## src/rtl/int_sqrt_bcd_engine.sv

```systemverilog
// Multi-cycle integer square root with remainder, one root bit per cycle.
// Define SQRT_BCD_EN to add a sequential double-dabble stage and bcd port.
module int_sqrt_bcd_engine #(
  parameter int WIDTH  = 8,
  parameter int DIGITS = 2
) (
  input  logic               clk,
  input  logic               clr,
  input  logic               start,
  input  logic [WIDTH-1:0]   a,
  output logic               busy,
  output logic               done,
  output logic [WIDTH/2-1:0] sqrt,
  output logic [WIDTH/2:0]   rem
`ifdef SQRT_BCD_EN
  ,
  output logic [4*DIGITS-1:0] bcd
`endif
);

  localparam int R  = WIDTH / 2;
  localparam int CW = $clog2(R + 1);

  if (WIDTH < 2 || (WIDTH % 2) != 0) begin : g_bad_width
    $error("WIDTH must be even and >= 2");
  end
  if (10 ** DIGITS <= 2 ** R - 1) begin : g_bad_digits
    $error("DIGITS too small for root range");
  end

  typedef enum logic [1:0] {
    S_IDLE,
    S_ROOT,
    S_BCD,
    S_DONE
  } state_t;

  state_t state;
  state_t state_n;

  logic [WIDTH-1:0] opnd;
  logic [R+2:0]     r;
  logic [R-1:0]     q;
  logic [CW-1:0]    cnt;

  logic [R+2:0]     rp;
  logic [R+2:0]     diff;
  logic [R+2:0]     r_n;
  logic [R-1:0]     q_n;
  logic             fits;
  logic             last;
  logic             accept;

  assign last   = (cnt == CW'(1));
  assign accept = start && (state == S_IDLE || state == S_DONE);

  always_ff @(posedge clk) begin
    if (clr) state <= S_IDLE;
    else     state <= state_n;
  end

  always_comb begin
    state_n = state;
    unique case (state)
      S_IDLE: if (start) state_n = S_ROOT;
`ifdef SQRT_BCD_EN
      S_ROOT: if (last) state_n = S_BCD;
      S_BCD:  if (last) state_n = S_DONE;
`else
      S_ROOT: if (last) state_n = S_DONE;
`endif
      S_DONE: state_n = start ? S_ROOT : S_IDLE;
      default: state_n = S_IDLE;
    endcase
  end

  always_comb begin
    busy = (state == S_ROOT) || (state == S_BCD);
    done = (state == S_DONE);
  end

  // Working remainder stays non-negative: a failed trial keeps r'.
  always_comb begin
    rp   = (r << 2) | (R+3)'(opnd[WIDTH-1 -: 2]);
    diff = rp - {1'b0, q, 2'b01};
    fits = ~diff[R+2];
    r_n  = fits ? diff : rp;
    q_n  = (q << 1) | R'(fits);
  end

`ifdef SQRT_BCD_EN
  logic [R-1:0]        bin;
  logic [4*DIGITS-1:0] dd;
  logic [4*DIGITS-1:0] adj;
  logic [4*DIGITS-1:0] dd_n;

  always_comb begin
    adj = dd;
    for (int d = 0; d < DIGITS; d++) begin
      if (dd[4*d +: 4] >= 4'd5) adj[4*d +: 4] = dd[4*d +: 4] + 4'd3;
    end
    dd_n = (adj << 1) | (4*DIGITS)'(bin[R-1]);
  end
`endif

  always_ff @(posedge clk) begin
    if (clr) begin
      opnd <= '0;
      r    <= '0;
      q    <= '0;
      cnt  <= '0;
      sqrt <= '0;
      rem  <= '0;
`ifdef SQRT_BCD_EN
      bin  <= '0;
      dd   <= '0;
      bcd  <= '0;
`endif
    end else if (accept) begin
      opnd <= a;
      r    <= '0;
      q    <= '0;
      cnt  <= CW'(R);
    end else if (state == S_ROOT) begin
      opnd <= opnd << 2;
      r    <= r_n;
      q    <= q_n;
      cnt  <= cnt - CW'(1);
      if (last) begin
`ifdef SQRT_BCD_EN
        bin <= q_n;
        dd  <= '0;
        cnt <= CW'(R);
`else
        sqrt <= q_n;
        rem  <= r_n[R:0];
`endif
      end
    end
`ifdef SQRT_BCD_EN
    else if (state == S_BCD) begin
      bin <= bin << 1;
      dd  <= dd_n;
      cnt <= cnt - CW'(1);
      if (last) begin
        sqrt <= q;
        rem  <= r[R:0];
        bcd  <= dd_n;
      end
    end
`endif
  end

endmodule

```

## config.mk

```make
export PLATFORM = asap7
export DESIGN_NAME = int_sqrt_bcd_engine
export DESIGN_NICKNAME = d
export VERILOG_FILES = /design/src/rtl/int_sqrt_bcd_engine.sv
export SDC_FILE = /design/constraint.sdc
export NUM_CORES = 1
export LEC_CHECK = 0
export ABC_CLOCK_PERIOD_IN_PS = 510
export BUFFER_PORTS_ARGS = -buffer_cell BUFx2_ASAP7_75t_R
export CAP_MARGIN = 40
export CORE_ASPECT_RATIO = 0.75
export CORE_MARGIN = 1.5
export CORE_UTILIZATION = 50
export CORNER = BC
export DETAILED_ROUTE_END_ITERATION = 16
export PLACE_DENSITY = 0.71
export SYNTH_ARGS = -nofsm -noshare
export SYNTH_HDL_FRONTEND = slang
export SYNTH_SLANG_ARGS = --single-unit
```

## constraint.sdc

```tcl
# times in ps, capacitances in fF
create_clock -name clk -period 510 [get_ports clk]
set_input_delay 76.5 -clock clk [delete_from_list [all_inputs] [get_ports clk]]
set_output_delay 76.5 -clock clk [all_outputs]
set_load 2 [all_outputs]
```

==> metrics.txt <==
clock buffer depth=2; Seq/Total Area, Yosys=33.8%; syn nets=227; Static Leak=18.7 nW; DR vias=1935; row count=23; # diodes=0; register area=9.04 um2; area delta synth->final=9.59%; share of cells above drive strength 1=just under 40%; syn_area_per_cell=between 0.1 and 0.15 um2; Nets=roughly 240; critical path arrival=between 200 and 300 ps; critical path required time=about 540 ps; gpl congestion=0.529; fin crit period=243 ps; chip height=just over 9 um; status=completed; Fillers=about 280; sum of negative setup slack=0 ps; total wire length=between 500 and 600 um; Placeable Area=approximately 52 um2; first-pass GRT wire length=~830 um; Synth Warn #=1; most frequent cells in the layout=32 x INVx1, 31 x DFFHQNx1, 26 x BUFx2; synth top area cells=DFFHQNx1 34%, OA211x2 6.1%, OA21x2 6.1%; async set-or-reset flop fraction in the synthesized netlist=0%; Final Cycle Share=47.7%; commonest non-fill, non-tap cell in the layout=INVx1; Final Hold Fails=0; crit path buf inv count=0; top_reg_cell synth=DFFHQNx1; Initial Util=51.2%; Die Wd=~11 um; placed cell area=approximately 29 um2; Port-buffer cells=21; Clock Latency Late Sink=38 ps; Max Transition Viols Final=0; CP peak stage delay=70 ps; cell count after synthesis=215; worst slew pin tran=97.1 ps; routed wire length per instance=about 1.9 um; sequence of cells on the critical path=NAND2x1 > OR4x1 > OR4x1 > NAND2x1 > OR3x2; drc violations=0; pin count of the biggest net entering global routing=20; worst vdd ir=2.42 mV; PwrDens=~8000 mW/mm2; CTS root buf=BUFx2; CTS clock-pin slew for the worst setup and hold paths=22 ps; Pre-antenna DRT Iters=4; endpoint class of the critical path=flop; CTS tree=built; Design Area, Final=just under 30 um2; cell taking the most area after synthesis=DFFHQNx1; CTS-repair resized insts=0; unrepaired setup endpoints after global routing=false; Crit Path Max Fanout=17; flops & latches, synth=31; Mapped Area=26.8 um2; drt initial violations=89; top cell type's share of synthesized area=between 30% and 40%; gr usage total=5.95%; clk sinks=31; die area=107 um2; vias in the first global route=1738; multi-input logic area=approximately 15 um2; crit start category=flop; CP delay by family, top=simple AND/OR/NAND/NOR gates; max-cap violations=0; critical path class=reg2reg; Setup-failing EPs final=0; clk_skew=3.12 ps; Detail Placement HPWL=358 um; GRT overflow=0; total I/O pin count=22; Cell variety after synth=33; fin util=~56%; f_max=roughly 4000 MHz; vias per std cell=6.99; HP Class=reg2reg; Slew HR=69.6%; hold slack final=approximately 46 ps; CP max stage cell=DFFHQNx1; TritonCTS Buffers=5; post-route ant nets=0; H-tree depth=2; postcts setup bufs=0; CTS Hold Bufs=0
-- cells in the mapped netlist, drive strengths merged (3+ instances only) --
library cell and count:
INV 34, DFFHQN 31, OA21 16, AND2 14, NOR2 14, OA211 14, OR3 14, NAND2 13
BUF 12, AO32 7, XNOR2 7, AND3 6, OR4 5, AND4 4, AO21 4, AO221 4
AOI221 3
-- registers in the layout, indices dropped and copies added (netlist names) --
name,flops
opnd,8
rem,5
sqrt,4
q,4
r,5
state,2
cnt,3
-- power by group --
| part | switching (mW) | internal (mW) | leakage, nW |
|---|---|---|---|
| Combinational | 0.0342 | 0.0316 | 13.1 |
| Sequential | 0.00758 | 0.0995 | 5.07 |
| Clock | 0.0316 | 0.0311 | 0.533 |
| Total | 0.0734 | 0.162 | 18.7 |
-- kinds of logic after synthesis --
family	after synthesis	share of synthesized area (%)
DFF	31	33.8
xor gates and xnor gates	7	4.19
and+or+nand+nor	75	26.2
adders and majority gates	2	1.25
buffers and inverters	46	9.53
AOI/OAI and AO/OA	54	25.1
-- per-layer routing --
metal	track usage (%)	up-vias	wire [um]	share of wire, %
M5	2.22	0	23	4.5
M6	0	0	0	0
M7	0	-	0	0
M1	-	775	-	-
M2	14.8	1016	213	42
M3	9.94	120	219	43
M4	2.24	24	56	11
-- tightest hold or removal path: stages, from the launching register on --
cell and delay, ps:
DFFHQNx1 40, OR3x1 13, AOI21x1 6
-- through the flow --
step / worst slack (ps) / std cells / power (mW)
after detailed placement: 262 / 270 / 0.176
after floorplan: 295 / 215 / 0.172
final: 267 / 277 / 0.236
after global placement: 266 / 270 / 0.176
after global routing: 257 / 277 / 0.242
after CTS: 265 / 277 / 0.236
-- layout make-up --
type	instances	area share [%]
inverters	34	5.22
repair buffers	21	5.22
clock buffers	7	2.44
multi-input cells	138	51.7
flip-flops and latches	31	30.8
well taps	46	4.57
-- path summary, 6_finish.rpt --
path / startpoint / to / slack [ps] / depth (start not counted)
min: opnd[1]$_SDFFE_PP0P_ / opnd[1]$_SDFFE_PP0P_ / 46 / 2
max reg2reg: state[1]$_SDFFE_PP0P_ / rem[1]$_SDFFE_PP0P_ / 267 / 5
max: state[1]$_SDFFE_PP0P_ / rem[1]$_SDFFE_PP0P_ / 267 / 5
min reg2reg: opnd[1]$_SDFFE_PP0P_ / opnd[1]$_SDFFE_PP0P_ / 46 / 2
Power figures use the tool's default switching activity.
